`config.mk`:
```
export PLATFORM = asap7
export DESIGN_NAME = byte_lane_rr_scheduler_flat
export DESIGN_NICKNAME = d
export VERILOG_FILES = /design/src/rtl/byte_lane_rr_scheduler_if.sv /design/src/rtl/byte_lane_rr_scheduler.sv /design/src/flat_wrapper.sv
export SDC_FILE = /design/constraint.sdc
export NUM_CORES = 1
export LEC_CHECK = 0
export ABC_CLOCK_PERIOD_IN_PS = 580
export BUFFER_PORTS_ARGS = -buffer_cell BUFx2_ASAP7_75t_R
export CAP_MARGIN = 20
export CELL_PAD_IN_SITES_DETAIL_PLACEMENT = 1
export CELL_PAD_IN_SITES_GLOBAL_PLACEMENT = 2
export CORE_UTILIZATION = 33
export CORNER = TC
export DETAILED_ROUTE_END_ITERATION = 12
export PLACE_DENSITY_LB_ADDON = 0.2
export REMOVE_ABC_BUFFERS = 1
export SLEW_MARGIN = 0
export SYNTH_ARGS = -nofsm -noshare
export SYNTH_HDL_FRONTEND = slang
export SYNTH_SLANG_ARGS = --single-unit
```
`constraint.sdc`:
```
# times in ps, capacitances in fF
create_clock -name clk -period 580 [get_ports clk]
set_clock_uncertainty 15 [all_clocks]
set_input_delay 58 -clock clk [delete_from_list [all_inputs] [get_ports clk]]
set_output_delay 58 -clock clk [all_outputs]
set_load 5 [all_outputs]
```
`src/rtl/byte_lane_rr_scheduler_if.sv`:
```
// ============================================================================
// Module      : byte_lane_rr_scheduler_if
// Description : Bundle of requester-side and lane-side signals for the
//               byte_lane_rr_scheduler.
//               The master modport is the environment: word sources and the
//               lane consumer. The slave modport is the scheduler itself.
// Ports       : (interface signals)
//   valid_in_0..3  requester N holds a word
//   data_in_0..3   word from requester N (8*BYTES_PER_WORD bits)
//   ready_0..3     word from requester N is accepted this cycle
//   data_out       serialised byte
//   valid_out      data_out carries a word byte
//   lane_out       requester index of the current byte
//   sow_out        first byte of a word
//   eow_out        last byte of a word
// Revision    : 1.0 - initial release
// ============================================================================
`default_nettype none

interface byte_lane_rr_scheduler_if #(
  parameter int BYTES_PER_WORD = 4
);
  logic                          valid_in_0;
  logic                          valid_in_1;
  logic                          valid_in_2;
  logic                          valid_in_3;
  logic [8*BYTES_PER_WORD-1:0]   data_in_0;
  logic [8*BYTES_PER_WORD-1:0]   data_in_1;
  logic [8*BYTES_PER_WORD-1:0]   data_in_2;
  logic [8*BYTES_PER_WORD-1:0]   data_in_3;
  logic                          ready_0;
  logic                          ready_1;
  logic                          ready_2;
  logic                          ready_3;
  logic [7:0]                    data_out;
  logic                          valid_out;
  logic [1:0]                    lane_out;
  logic                          sow_out;
  logic                          eow_out;

  modport master (
    output valid_in_0, valid_in_1, valid_in_2, valid_in_3,
    output data_in_0, data_in_1, data_in_2, data_in_3,
    input  ready_0, ready_1, ready_2, ready_3,
    input  data_out, valid_out, lane_out, sow_out, eow_out
  );

  modport slave (
    input  valid_in_0, valid_in_1, valid_in_2, valid_in_3,
    input  data_in_0, data_in_1, data_in_2, data_in_3,
    output ready_0, ready_1, ready_2, ready_3,
    output data_out, valid_out, lane_out, sow_out, eow_out
  );
endinterface

`default_nettype wire

```
`src/rtl/byte_lane_rr_scheduler.sv`:
```
// ============================================================================
// Module      : byte_lane_rr_scheduler
// Description : Round-robin scheduler sharing one 8-bit byte lane among four
//               word requesters. Accepts one word from the winning requester
//               and serialises it MSB byte first, one byte per clock, tagged
//               with source lane and start/end-of-word markers.
//               Optional feature macro: COMMA_EN (idle lane carries IDLE_BYTE
//               instead of 8'h00).
// Ports       :
//   clk      in   single clock, all state on posedge
//   reset_L  in   asynchronous active-low reset
//   bus      slave modport of byte_lane_rr_scheduler_if:
//              valid_in_0..3 / data_in_0..3 in, ready_0..3 out (combinational),
//              data_out / valid_out / lane_out / sow_out / eow_out out (registered)
// Revision    : 1.0 - initial release
// ============================================================================
`default_nettype none

module byte_lane_rr_scheduler #(
  parameter int         BYTES_PER_WORD = 4,
  parameter logic [7:0] IDLE_BYTE      = 8'hBC
) (
  input  wire logic              clk,
  input  wire logic              reset_L,
  byte_lane_rr_scheduler_if.slave bus
);

  localparam int WORD_W = 8 * BYTES_PER_WORD;
  localparam int CNT_W  = (BYTES_PER_WORD > 1) ? $clog2(BYTES_PER_WORD) : 1;
  localparam logic [CNT_W-1:0] LAST_CNT = CNT_W'(BYTES_PER_WORD - 1);

`ifdef COMMA_EN
  localparam logic [7:0] IDLE_VAL = IDLE_BYTE;
`else
  // Idle lane carries zero; IDLE_BYTE is masked so both builds reference it.
  localparam logic [7:0] IDLE_VAL = IDLE_BYTE & 8'h00;
`endif

  typedef enum logic [0:0] {
    IDLE = 1'b0,
    SEND = 1'b1
  } state_t;

  state_t              state_q;
  logic [CNT_W-1:0]    byte_cnt_q;   // index of the byte currently on data_out
  logic [1:0]          rr_ptr_q;
  logic [WORD_W-1:0]   shift_q;      // bytes still to be emitted, MSB aligned
  logic [7:0]          data_out_q;
  logic                valid_out_q;
  logic [1:0]          lane_out_q;
  logic                sow_out_q;
  logic                eow_out_q;

  logic [3:0]          w_valid;
  logic                w_found;
  logic [1:0]          w_win;
  logic [1:0]          w_idx;
  logic [WORD_W-1:0]   w_word;
  logic                w_accept;
  logic                w_xfer;

  assign w_valid = {bus.valid_in_3, bus.valid_in_2, bus.valid_in_1, bus.valid_in_0};

  // A new word may be taken while idle, or while the last byte of the
  // current word is on the lane so the next word follows without a bubble.
  assign w_accept = (state_q == IDLE) || (byte_cnt_q == LAST_CNT);

  // Round-robin search starting at rr_ptr_q.
  always_comb begin
    w_found = 1'b0;
    w_win   = 2'd0;
    w_idx   = 2'd0;
    for (int i = 0; i < 4; i++) begin
      w_idx = rr_ptr_q + 2'(i);
      if (!w_found && w_valid[w_idx]) begin
        w_found = 1'b1;
        w_win   = w_idx;
      end
    end
  end

  always_comb begin
    w_word = bus.data_in_0;
    case (w_win)
      2'd0:    w_word = bus.data_in_0;
      2'd1:    w_word = bus.data_in_1;
      2'd2:    w_word = bus.data_in_2;
      default: w_word = bus.data_in_3;
    endcase
  end

  assign w_xfer = w_accept && w_found;

  assign bus.ready_0 = w_xfer && (w_win == 2'd0);
  assign bus.ready_1 = w_xfer && (w_win == 2'd1);
  assign bus.ready_2 = w_xfer && (w_win == 2'd2);
  assign bus.ready_3 = w_xfer && (w_win == 2'd3);

  always_ff @(posedge clk or negedge reset_L) begin
    if (!reset_L) begin
      state_q     <= IDLE;
      byte_cnt_q  <= '0;
      rr_ptr_q    <= 2'd0;
      shift_q     <= '0;
      data_out_q  <= IDLE_VAL;
      valid_out_q <= 1'b0;
      lane_out_q  <= 2'd0;
      sow_out_q   <= 1'b0;
      eow_out_q   <= 1'b0;
    end else if (w_xfer) begin
      // Byte 0 goes straight to the output register; the rest is queued.
      state_q     <= SEND;
      byte_cnt_q  <= '0;
      rr_ptr_q    <= w_win + 2'd1;
      shift_q     <= w_word << 8;
      data_out_q  <= w_word[WORD_W-1 -: 8];
      valid_out_q <= 1'b1;
      lane_out_q  <= w_win;
      sow_out_q   <= 1'b1;
      eow_out_q   <= (BYTES_PER_WORD == 1);
    end else if ((state_q == SEND) && (byte_cnt_q != LAST_CNT)) begin
      byte_cnt_q  <= byte_cnt_q + 1'b1;
      shift_q     <= shift_q << 8;
      data_out_q  <= shift_q[WORD_W-1 -: 8];
      sow_out_q   <= 1'b0;
      eow_out_q   <= (CNT_W'(byte_cnt_q + 1'b1) == LAST_CNT);
    end else begin
      // Idle, or last byte done with nobody waiting.
      state_q     <= IDLE;
      byte_cnt_q  <= '0;
      shift_q     <= '0;
      data_out_q  <= IDLE_VAL;
      valid_out_q <= 1'b0;
      lane_out_q  <= 2'd0;
      sow_out_q   <= 1'b0;
      eow_out_q   <= 1'b0;
    end
  end

  assign bus.data_out  = data_out_q;
  assign bus.valid_out = valid_out_q;
  assign bus.lane_out  = lane_out_q;
  assign bus.sow_out   = sow_out_q;
  assign bus.eow_out   = eow_out_q;

endmodule

`default_nettype wire

```
`src/flat_wrapper.sv`:
```
// flat-port wrapper written by rule: the top's interface ports become plain ports
module byte_lane_rr_scheduler_flat 
#(
  parameter int         BYTES_PER_WORD = 4,
  parameter logic [7:0] IDLE_BYTE      = 8'hBC
)
  (clk, reset_L, bus_valid_in_0, bus_valid_in_1, bus_valid_in_2, bus_valid_in_3, bus_data_in_0, bus_data_in_1, bus_data_in_2, bus_data_in_3, bus_ready_0, bus_ready_1, bus_ready_2, bus_ready_3, bus_data_out, bus_valid_out, bus_lane_out, bus_sow_out, bus_eow_out);
  byte_lane_rr_scheduler_if #(.BYTES_PER_WORD(BYTES_PER_WORD)) bus_i ();
  input  wire logic clk;
  input  wire logic reset_L;
  input wire logic [$bits(bus_i.valid_in_0)-1:0] bus_valid_in_0;
  input wire logic [$bits(bus_i.valid_in_1)-1:0] bus_valid_in_1;
  input wire logic [$bits(bus_i.valid_in_2)-1:0] bus_valid_in_2;
  input wire logic [$bits(bus_i.valid_in_3)-1:0] bus_valid_in_3;
  input wire logic [$bits(bus_i.data_in_0)-1:0] bus_data_in_0;
  input wire logic [$bits(bus_i.data_in_1)-1:0] bus_data_in_1;
  input wire logic [$bits(bus_i.data_in_2)-1:0] bus_data_in_2;
  input wire logic [$bits(bus_i.data_in_3)-1:0] bus_data_in_3;
  output wire logic [$bits(bus_i.ready_0)-1:0] bus_ready_0;
  output wire logic [$bits(bus_i.ready_1)-1:0] bus_ready_1;
  output wire logic [$bits(bus_i.ready_2)-1:0] bus_ready_2;
  output wire logic [$bits(bus_i.ready_3)-1:0] bus_ready_3;
  output wire logic [$bits(bus_i.data_out)-1:0] bus_data_out;
  output wire logic [$bits(bus_i.valid_out)-1:0] bus_valid_out;
  output wire logic [$bits(bus_i.lane_out)-1:0] bus_lane_out;
  output wire logic [$bits(bus_i.sow_out)-1:0] bus_sow_out;
  output wire logic [$bits(bus_i.eow_out)-1:0] bus_eow_out;
  assign bus_i.valid_in_0 = bus_valid_in_0;
  assign bus_i.valid_in_1 = bus_valid_in_1;
  assign bus_i.valid_in_2 = bus_valid_in_2;
  assign bus_i.valid_in_3 = bus_valid_in_3;
  assign bus_i.data_in_0 = bus_data_in_0;
  assign bus_i.data_in_1 = bus_data_in_1;
  assign bus_i.data_in_2 = bus_data_in_2;
  assign bus_i.data_in_3 = bus_data_in_3;
  assign bus_ready_0 = bus_i.ready_0;
  assign bus_ready_1 = bus_i.ready_1;
  assign bus_ready_2 = bus_i.ready_2;
  assign bus_ready_3 = bus_i.ready_3;
  assign bus_data_out = bus_i.data_out;
  assign bus_valid_out = bus_i.valid_out;
  assign bus_lane_out = bus_i.lane_out;
  assign bus_sow_out = bus_i.sow_out;
  assign bus_eow_out = bus_i.eow_out;
  byte_lane_rr_scheduler #(.BYTES_PER_WORD(BYTES_PER_WORD), .IDLE_BYTE(IDLE_BYTE)) u_core (.clk(clk), .reset_L(reset_L), .bus(bus_i));
endmodule
```
==> key figures, run 1 <==
Job
  • Max Cap Viol: 0

Floorplanning
  • Core area: approximately 140 sq um
  • Die area: 195 sq um
  • Die X: 14.0 um
  • IO Count: 151
  • Row Count: 44
  • Starting Density: 0.334
  • Die height: 14.0 um

STA
  • Max_slew headroom: 0.188
  • Slew Limit Fails: 0
  • Fin. Hold Viols: 0
  • Setup Viol. Count Final: 0
  • Crit share post-route: 0.819
  • Setup_tns: 0 ps
  • FMAX: about 2100 MHz
  • Actual slew at the worst max-slew pin: 260 ps
  • RSZ-0062 raised after global routing: false
  • Min cycle time layout: between 400 and 500 ps

Yosys
  • Largest family of logic cells by synthesized area: compound AO/OA/AOI/OAI gates
  • Synth Instances: 348
  • Synth Register Bits: 41
  • Post-synth top area cell: DFFASRHQNx1
  • Synth top area share: 0.328
  • Area share of fa/ha/maj cells after synthesis: 0
  • Sequential-to-total area share from yosys stat: 0.328
  • Post-synthesis simple-gate area fraction: 0.188
  • Yosys cell types: 30
  • Synth Area per Inst: 0.136 sq um
  • Synth warn: 1
  • Compound-Gate Fraction of Synth Area: 0.362
  • Synth Cell Area: 47.4 sq um
  • Xor/xnor share of the synthesized area: 0.00677
  • Area contributors post-synth: DFFASRHQNx1 33%, AND4x1 14%, OA31x2 11%

CTS
  • CTS sink count: 41
  • Post-CTS Setup Inserts: 0
  • Worst-path clk slew: approximately 25 ps
  • Post-CTS Hold Buffers: 0
  • CTS Buf Count: 5
  • Cell chosen for the clock root: BUFx4
  • TritonCTS clock tree: done
  • Clk buf depth: 2
  • Post-CTS resize count: 0
  • Clock Latency Late Sink: 58 ps
  • Clock H-tree levels: 2

Placement
  • Post-DP HPWL: ~940 um
  • I/O Buffers: 150
  • Final Wtd Congestion: roughly 0.53

Global routing
  • Pin count of the biggest net entering global routing: 65
  • Vias in the first global route: 4,219
  • First-pass GRT wire length: 2.12 mm
  • Grt total ovfl: 0
  • GRT Overall Usage: 0.0860

Route
  • Average via count per standard cell: 7.03
  • DR WL M3: roughly 650 um
  • Wl on M2: 523 um
  • DR WL/cell: 2.32 um
  • Initial detailed-routing violation count: slightly above 80
  • Drt first pass iters: 4
  • Post-Route WL: 1.39 mm
  • DRC viols: 0
  • M4 routed wirelength: 135 um
  • Detail Route Antenna Nets: 0
  • Vias: 4,205

Critical path
  • Worst Path Arrival: 402 ps
  • Cells on worst reg2reg path: 5
  • Critical path required time: 507 ps
  • R2R Path End: u_core.bus.data_out[1]$_DFF_PN0_
  • Crit path kind: reg -> out
  • Crit Path Max Fanout: 28
  • Worst R2R Setup Slack: 176 ps
  • Crit path capture type: output port
  • Critical Path Source Type: flop
  • R2r startpoint: u_core.rr_ptr_q[1]$_DFFE_PN0P_

Layout
  • Nets: 644
  • Area Overhead vs Synth: 27.9%
  • Ratio of cells with drive above 1 in the final layout: 0.488
  • Most frequent cells in the layout: 151 x BUFx2, 64 x AND4x1, 43 x AO21x1, 41 x DFFASRHQNx1, 41 x TIEHIx1
  • ANT cells: 0
  • Most common cell after layout, fill and taps aside: BUFx2

Power and ir drop
  • Static leakage: 41.2 nW
  • Total power: 0.497 mW
  • Power density cells: 8210 nW/um^2
  • Worst-case vdd ir drop: 1860 uV

Min path
  • Min-delay worst type: in -> async

Status
  • Status: complete, no violations
-- metal layers --
layer	vias up	track usage	share of wire
M2	2260	0.176	0.38
M1	1590	-	-
M5	0	0.0337	0.058
M6	0	0	0
M3	272	0.173	0.47
M4	83	0.0364	0.097
M7	-	0	0
-- area by class of cell --
cell class                      instances  area, sq um
Multi-Input combinational cell        222         26.4
Sequential cell                        41         15.5
Tap cell                               88         2.57
Inverter                               42         1.90
Clock buffer                            7        0.758
Timing Repair Buffer                  157         11.6
Fill cell                             950         81.2
Tie cell                               41         1.79
-- power breakdown --
part / leakage, nW / switching, mW / internal, mW
clock: 0.904 / 0.0267 / 0.0231
combinational: 33.7 / 0.165 / 0.149
sequential: 6.60 / 0.0161 / 0.118
-- through the flow --
| step | cells | worst slack [ps] | utilization | hold slack [ps] | area (sq um) |
|---|---|---|---|---|---|
| after global placement | 591 | 175 | 0.422 | 55.3 | 59.8 |
| after floorplan | 346 | 39.8 | - | 21.8 | 45.6 |
| after detailed placement | 591 | 170 | 0.422 | 55.7 | 59.8 |
| after global routing | 598 | 87.8 | 0.427 | 19.4 | 60.6 |
| final | 598 | 105 | 0.427 | 14.9 | 60.6 |
| after CTS | 598 | 101 | 0.427 | 20.2 | 60.6 |
-- how the worst max path moves through the flow --
| stage | slack (ps) | cells after the start | endpoint | start |
|---|---|---|---|---|
| floorplan | 40 | 5 | bus_ready_3 | u_core.rr_ptr_q[1]$_DFFE_PN0P_ |
| global placement | 175 | 6 | bus_ready_2 | u_core.rr_ptr_q[1]$_DFFE_PN0P_ |
| detailed placement | 170 | 6 | bus_ready_2 | u_core.rr_ptr_q[1]$_DFFE_PN0P_ |
| CTS | 101 | 6 | bus_ready_2 | u_core.rr_ptr_q[1]$_DFFE_PN0P_ |
| global route | 88 | 6 | bus_ready_2 | u_core.rr_ptr_q[1]$_DFFE_PN0P_ |
| finish | 105 | 6 | bus_ready_2 | u_core.rr_ptr_q[1]$_DFFE_PN0P_ |
-- registers in the layout, indices dropped and copies added (netlist names) --
| signal | flops |
|---|---|
| u_core.byte_cnt_q | 2 |
| u_core.bus.valid_out | 1 |
| u_core.bus.eow_out | 1 |
| u_core.bus.sow_out | 1 |
| u_core.shift_q | 24 |
| u_core.bus.data_out | 8 |
| u_core.rr_ptr_q | 2 |
| u_core.bus.lane_out | 2 |
-- logic make-up (layout without fill, tap and decap cells) --
kind of cell | count (synthesis) | in the layout
buffers and inverters | 84 | 206
AO/OA/AOI/OAI | 131 | 131
other | 1 | 41
AND/OR/NAND/NOR | 89 | 89
flip-flops | 41 | 41
XOR/XNOR | 2 | 2
-- Yosys cell counts (all sizes together) --
cell	n
OA21	25
BUF	42
AO22	8
OAI21	2
NAND2	3
INV	42
OR3	3
AND3	3
OR2	3
XOR2	1
AO21	45
TIEHI	1
OA31	24
NOR2	5
AND2	5
NAND3	1
AOI21	3
DFFASRHQN	41
OR4	1
AO221	24
AND4	65
XNOR2	1
-- worst max-delay path: stages (launching register included) --
cell and delay, ps:
DFFASRHQNx1 95, OR2x2 42, AOI21x1 15, OR3x1 78, BUFx6f 51, AND2x2 28
BUFx2 27
Power figures use the tool's default switching activity.
==> run 2: changes to the inputs <==
--- a/config.mk
+++ b/config.mk
@@ -5,12 +5,12 @@
 export SDC_FILE = /design/constraint.sdc
 export NUM_CORES = 1
 export LEC_CHECK = 0
-export ABC_CLOCK_PERIOD_IN_PS = 580
+export ABC_CLOCK_PERIOD_IN_PS = 420
 export BUFFER_PORTS_ARGS = -buffer_cell BUFx2_ASAP7_75t_R
 export CAP_MARGIN = 20
 export CELL_PAD_IN_SITES_DETAIL_PLACEMENT = 1
 export CELL_PAD_IN_SITES_GLOBAL_PLACEMENT = 2
-export CORE_UTILIZATION = 33
+export CORE_UTILIZATION = 28
 export CORNER = TC
 export DETAILED_ROUTE_END_ITERATION = 12
 export PLACE_DENSITY_LB_ADDON = 0.2
==> constraint.sdc (replaced) <==
# times in ps, capacitances in fF
create_clock -name clk -period 420 [get_ports clk]
set_clock_uncertainty 15 [all_clocks]
set_input_delay 42 -clock clk [delete_from_list [all_inputs] [get_ports clk]]
set_output_delay 42 -clock clk [all_outputs]
set_load 5 [all_outputs]
==> run 2 against run 1 <==
  * Sequential power up 38%
  * Hold slack worse by 12 ps
  * Critical endpoint is now bus_ready_3
  * Via count down 1.1%
  * First-iteration DRC count up 80%
  * Non-clock buffer count up 7
  * Largest power group unchanged
  * Design area up 1.3%
  * Clock power up 40%
  * Critical path depth up 1
  * Sequential share of layout area down 0.33 points
==> key figures, run 2 (same netlist as run 1, synthesis figures left out) <==
Floorplanning
  • Starting Density: 0.288 (-0.0461)
  • Row Count: 47 (+6.8%)
  • IO Count: 151 (unchanged)
  • Die X: 15.0 um (+7.3%)
  • Die area: 225 sq um (+15%)
  • Core area: 164 sq um (+16%)
  • Die height: 15.0 um (+7.3%)

CTS
  • CTS sink count: 41 (unchanged)
  • Cell chosen for the clock root: BUFx4
  • Post-CTS resize count: 0 (unchanged)
  • Clock H-tree levels: 2 (unchanged)
  • Worst-path clk slew: 25 ps (about the same)
  • Clk buf depth: 2 (unchanged)
  • Post-CTS Hold Buffers: 0 (unchanged)
  • Clock Latency Late Sink: 57 ps (about the same)
  • TritonCTS clock tree: done
  • CTS Buf Count: 5 (unchanged)
  • Post-CTS Setup Inserts: 0 (unchanged)

Global routing
  • Vias in the first global route: 4,260 (+0.97%)
  • First-pass GRT wire length: 2.22 mm (+4.5%)
  • GRT Overall Usage: 0.0775 (-0.00849)
  • Pin count of the biggest net entering global routing: 42 (-35%)
  • Grt total ovfl: 0 (unchanged)

Critical path
  • Worst Path Arrival: 346 ps (-57 ps)
  • Crit Path Max Fanout: 28 (unchanged)
  • Critical path required time: 363 ps (-144 ps)
  • Crit path kind: reg -> out
  • Critical Path Source Type: flop
  • Crit path capture type: output port

Min path
  • Min-delay worst type: in -> async

Route
  • Detail Route Antenna Nets: 0 (unchanged)
  • Average via count per standard cell: 6.81 (-3.2%)
  • Vias: 4,160 (-1.1%)
  • Drt first pass iters: 4 (unchanged)
  • Post-Route WL: 1.46 mm (+4.8%)
  • Initial detailed-routing violation count: 146 (+80%)
  • DRC viols: 0 (unchanged)
  • DR WL/cell: 2.38 um (+2.6%)

STA
  • Fin. Hold Viols: 0 (unchanged)
  • FMAX: 2480 MHz
  • Min cycle time layout: a little over 400 ps
  • Crit share post-route: 0.959
  • Setup Viol. Count Final: 0 (unchanged)
  • Setup_tns: 0 ps (unchanged)
  • RSZ-0062 raised after global routing: false
  • Setup slack after layout: 17.4 ps (-87.4 ps)
  • Actual slew at the worst max-slew pin: 198 ps (-62.2 ps)
  • Max_slew headroom: 0.382 (+0.194)
  • Slew Limit Fails: 0 (unchanged)

Status
  • Status: complete, no violations

Layout
  • Number of flip-flops in the largest register: 24 (unchanged)
  • Ratio of cells with drive above 1 in the final layout: 0.495 (+0.00693)
  • Area Overhead vs Synth: 29.5%
  • ANT cells: 0 (unchanged)
  • Most common cell after layout, fill and taps aside: BUFx2
  • Most frequent cells in the layout: 151 x BUFx2, 64 x AND4x1, 43 x AO21x1, 41 x DFFASRHQNx1, 41 x TIEHIx1
  • Layout Utilization: 0.373 (-0.0541)
  • Nets: 651 (+1.1%)
  • Largest Register: u_core.shift_q

Placement
  • Post-DP HPWL: 1.04 mm (+11%)
  • Pre-CTS setup slack: 69.5 ps (-101 ps)
  • Final Wtd Congestion: 0.511 (-4.0%)
  • I/O Buffers: 150 (unchanged)

Power and ir drop
  • Power density cells: 11,300 nW/um^2 (+38%)
  • Combinational power share: 0.634 (+0.004)
  • Static leakage: 42.1 nW (+2.3%)
  • Net Switching: 0.291 mW (+40%)
  • Clk pwr share: 0.100 (about the same)
  • Worst-case vdd ir drop: 2930 uV (+57%)
  • Part of the power in registers: 0.266 (-0.003)
  • Total power: 0.695 mW (+40%)
  • Pint: 0.404 mW (+39%)
  • Switching part of the total: 0.418 (+0.00149)

Job
  • Max Cap Viol: 0 (unchanged)
## run 2: cell types whose count changed in the layout (fill, tap and decap cells not counted), sizes merged
cell and change:
BUF +7
## run 2: metrics by stage
step,hold slack [ps],instances,instance area (sq um)
floorplan,5.84,346,45.6
detailed placement,55.6,604,60.6
global route,1.82,611,61.4
CTS,4.02,611,61.4
global placement,55.4,604,60.6
finish,2.96,611,61.4
## run 2: routing by layer
layer  vias up  track usage  routed length (um)
M1        1604            -                   -
M2        2225        0.160                 536
M3         233        0.154                 697
M4          98       0.0284                 116
M5           0       0.0366                 105
M6           0            0                   0
M7           -            0                   0
## run 2: final cells by class
type | instances | area [sq um]
Timing Repair Buffer | 164 | 12.2
Sequential cell | 41 | 15.5
Tap cell | 94 | 2.74
Multi-Input combinational cell | 222 | 26.4
Clock buffer | 7 | 0.758
Tie cell | 41 | 1.79
Inverter | 42 | 1.90
Fill cell | 1068 | 103
## run 2: path summary, 6_finish.rpt
kind | startpoint | to | slack, ps | cells past startpoint
max | u_core.rr_ptr_q[1]$_DFFE_PN0P_ | bus_ready_3 | 17 | 7
min | reset_L | u_core.shift_q[13]$_DFF_PN0_ | 3 | 1
max reg2reg | u_core.byte_cnt_q[0]$_DFF_PN0_ | u_core.shift_q[25]$_DFF_PN0_ | 74 | 7
min reg2reg | u_core.bus.lane_out[1]$_DFFE_PN0P_ | u_core.bus.lane_out[1]$_DFFE_PN0P_ | 55 | 2
max in group asynchronous | reset_L | u_core.bus.sow_out$_DFF_PN0_ | 345 | 1
min in group clk | bus_data_in_0[2] | u_core.shift_q[10]$_DFF_PN0_ | 5 | 3
## run 2: critical path, stage by stage, from the launching register on
cell and delay (ps):
DFFASRHQNx1 95, OR2x2 38, AOI21x1 12, OR3x1 37, BUFx6f 27, NOR2x1 24, AND2x2 26, BUFx2 27
## run 2: power groups by stage
| stage | Combinational [mW] | Clock, mW | Sequential (mW) |
|---|---|---|---|
| floorplan | 0.340 | 0 | 0.186 |
| global placement | 0.440 | 0 | 0.187 |
| detailed placement | 0.446 | 0 | 0.188 |
| CTS | 0.447 | 0.0712 | 0.185 |
| global route | 0.464 | 0.0746 | 0.187 |
| finish | 0.441 | 0.0696 | 0.185 |
==> run 3: changes to the inputs <==
--- a/config.mk
+++ b/config.mk
@@ -13,6 +13,7 @@
 export CORE_UTILIZATION = 28
 export CORNER = TC
 export DETAILED_ROUTE_END_ITERATION = 12
+export MAX_ROUTING_LAYER = M5
 export PLACE_DENSITY_LB_ADDON = 0.2
 export REMOVE_ABC_BUFFERS = 1
 export SLEW_MARGIN = 0
==> run 3 against run 2 <==
  * The run now ends with negative hold slack unresolved
  * Non-clock buffer count stayed put
  * Global-route usage up 2.3 points
  * Clock power fell by 5.2%
  * Critical path type unchanged
  * Power is 0.45% lower
  * Core utilization about the same
  * Clock-buffer cell count rose by 1
  * Critical path depth did not move
==> key figures, run 3 (same netlist as run 1, synthesis figures left out) <==
STA
  • Min cycle time layout: 404 ps (+1.13 ps)
  • Setup slack after layout: 16.3 ps (-1.13 ps)
  • RSZ-0062 raised after global routing: false
  • Setup Viol. Count Final: 0 (unchanged)
  • FMAX: 2480 MHz (-0.28%)
  • Slew Limit Fails: 0 (unchanged)
  • Max_slew headroom: 0.387 (+0.00440)
  • Fin. Hold Viols: 1 (+1)
  • Actual slew at the worst max-slew pin: 196 ps (-1.41 ps)
  • Hold WS: -0.570 ps (-3.53 ps)
  • Crit share post-route: 0.961 (+0.00268)

Layout
  • Number of flip-flops in the largest register: 24 (unchanged)
  • Area of the multi-input gates: 26.4 sq um (unchanged)
  • Register Area: 15.5 sq um (unchanged)
  • Most frequent cells in the layout: 153 x BUFx2, 64 x AND4x1, 43 x AO21x1, 41 x DFFASRHQNx1, 41 x TIEHIx1
  • Most common cell after layout, fill and taps aside: BUFx2
  • ANT cells: 0 (unchanged)
  • Final-layout fill cell count: 1,060 (-0.75%)
  • Ratio of cells with drive above 1 in the final layout: 0.496 (+0.000975)
  • Design area: 61.3 sq um (about the same)
  • Final std cells w/o fill: 612 (+0.16%)
  • Largest Register: u_core.shift_q
  • Area Overhead vs Synth: 29.5% (about the same)
  • Nets: 651 (unchanged)

CTS
  • Post-CTS Hold Buffers: 0 (unchanged)
  • Clock Latency Late Sink: 57 ps (about the same)
  • Worst-path clk slew: 24 ps (about the same)
  • Cell chosen for the clock root: BUFx4
  • Clk buf depth: 2 (unchanged)
  • CTS sink count: 41 (unchanged)
  • Clock H-tree levels: 2 (unchanged)
  • CTS Buf Count: 5 (unchanged)
  • Post-CTS resize count: 0 (unchanged)
  • TritonCTS clock tree: done
  • Post-CTS Setup Inserts: 0 (unchanged)

Global routing
  • Vias in the first global route: 4,231 (-0.68%)
  • Grt total ovfl: 0 (unchanged)
  • First-pass GRT wire length: 2.24 mm (+1.1%)
  • GRT Overall Usage: 0.101 (+0.0235)
  • Pin count of the biggest net entering global routing: 42 (unchanged)

Job
  • Max Cap Viol: 0 (unchanged)

Status
  • Failing checks: negative hold slack
  • Status: complete, but fails checks

Placement
  • Post-DP HPWL: 1.03 mm (-1.1%)
  • Pre-CTS setup slack: 70.7 ps (+1.17 ps)
  • Final Wtd Congestion: 0.550 (+7.6%)
  • I/O Buffers: 150 (unchanged)
  • Placed instance count: 604 (unchanged)
  • DP Area: 60.6 sq um (unchanged)

Floorplanning
  • Die area: 225 sq um (unchanged)
  • Die height: 15.0 um (unchanged)
  • Starting Density: 0.288 (unchanged)
  • Die X: 15.0 um (unchanged)
  • IO Count: 151 (unchanged)
  • Core area: 164 sq um (unchanged)
  • Row Count: 47 (unchanged)

Critical path
  • Crit path capture type: output port
  • Crit path kind: reg -> out
  • Crit Path Max Fanout: 28 (unchanged)
  • Worst Path Arrival: 347 ps (about the same)
  • Critical path required time: 363 ps (about the same)
  • Critical Path Source Type: flop

Route
  • Detail Route Antenna Nets: 0 (unchanged)
  • Average via count per standard cell: 6.83 (+0.39%)
  • DRC viols: 0 (unchanged)
  • Vias: 4,183 (+0.55%)
  • DR WL/cell: 2.37 um (-0.44%)
  • Post-Route WL: 1.45 mm (-0.27%)
  • Drt first pass iters: 5 (+1)
  • Initial detailed-routing violation count: 100 (-32%)

Power and ir drop
  • Power density cells: 11,300 nW/um^2 (-0.40%)
  • Total power: 0.692 mW (-0.45%)
  • Static leakage: 42.0 nW (-0.24%)
  • Worst-case vdd ir drop: 3140 uV (+7.3%)

Min path
  • Min-delay worst type: in -> async
## run 3: cell types whose count changed in the layout (fill, tap and decap cells not counted), sizes merged
| cell | delta |
|---|---|
| BUF | +1 |
## run 3: worst paths after layout
check / start / endpoint / slack [ps] / cells past startpoint
setup / recovery: u_core.rr_ptr_q[1]$_DFFE_PN0P_ / bus_ready_3 / 16 / 7
hold / removal: reset_L / u_core.shift_q[13]$_DFF_PN0_ / -0.6 / 1
setup reg to reg: u_core.byte_cnt_q[0]$_DFF_PN0_ / u_core.shift_q[19]$_DFF_PN0_ / 73 / 7
hold reg to reg: u_core.bus.lane_out[1]$_DFFE_PN0P_ / u_core.bus.lane_out[1]$_DFFE_PN0P_ / 54 / 2
max in group asynchronous: reset_L / u_core.shift_q[30]$_DFF_PN0_ / 348 / 1
min in group clk: bus_data_in_0[3] / u_core.shift_q[11]$_DFF_PN0_ / 7 / 3
## run 3: critical path, stage by stage, from the launching register on
cell and delay, ps:
DFFASRHQNx1 94, OR2x2 37, AOI21x1 12, OR3x1 37, BUFx6f 27, NOR2x1 25, AND2x2 26, BUFx2 27
## run 3: area by class of cell
type / count / area share
clock buffers: 8 / 0.0119
flip-flops and latches: 41 / 0.253
tie cells: 41 / 0.0292
multi-input cells: 222 / 0.431
well taps: 94 / 0.0447
repair buffers: 164 / 0.199
inverters: 42 / 0.0309
## run 3: metrics by stage
stage	hold WS (ps)	TNS (ps)	utilization
2_1_floorplan	5.84	-2539	-
3_3_place_gp	55.7	0	0.368
3_5_place_dp	55.2	0	0.368
4_1_cts	4.52	0	0.373
5_1_grt	2.90	0	0.373
6_report	-0.570	0	0.373
## run 3: metal layers
metal / wire (um) / up-vias / GRT usage
M1: - / 1605 / -
M2: 528 / 2213 / 0.158
M3: 689 / 274 / 0.156
M4: 123 / 91 / 0.0285
M5: 111 / 0 / 0.0385
M6: 0 / 0 / -
M7: 0 / - / -
## run 3: where the power goes
group	leakage [nW]	internal (mW)	switching, mW	total (mW)
registers	6.60	0.163	0.0218	0.185
logic	34.6	0.210	0.232	0.442
clock network	0.801	0.0286	0.0374	0.0660
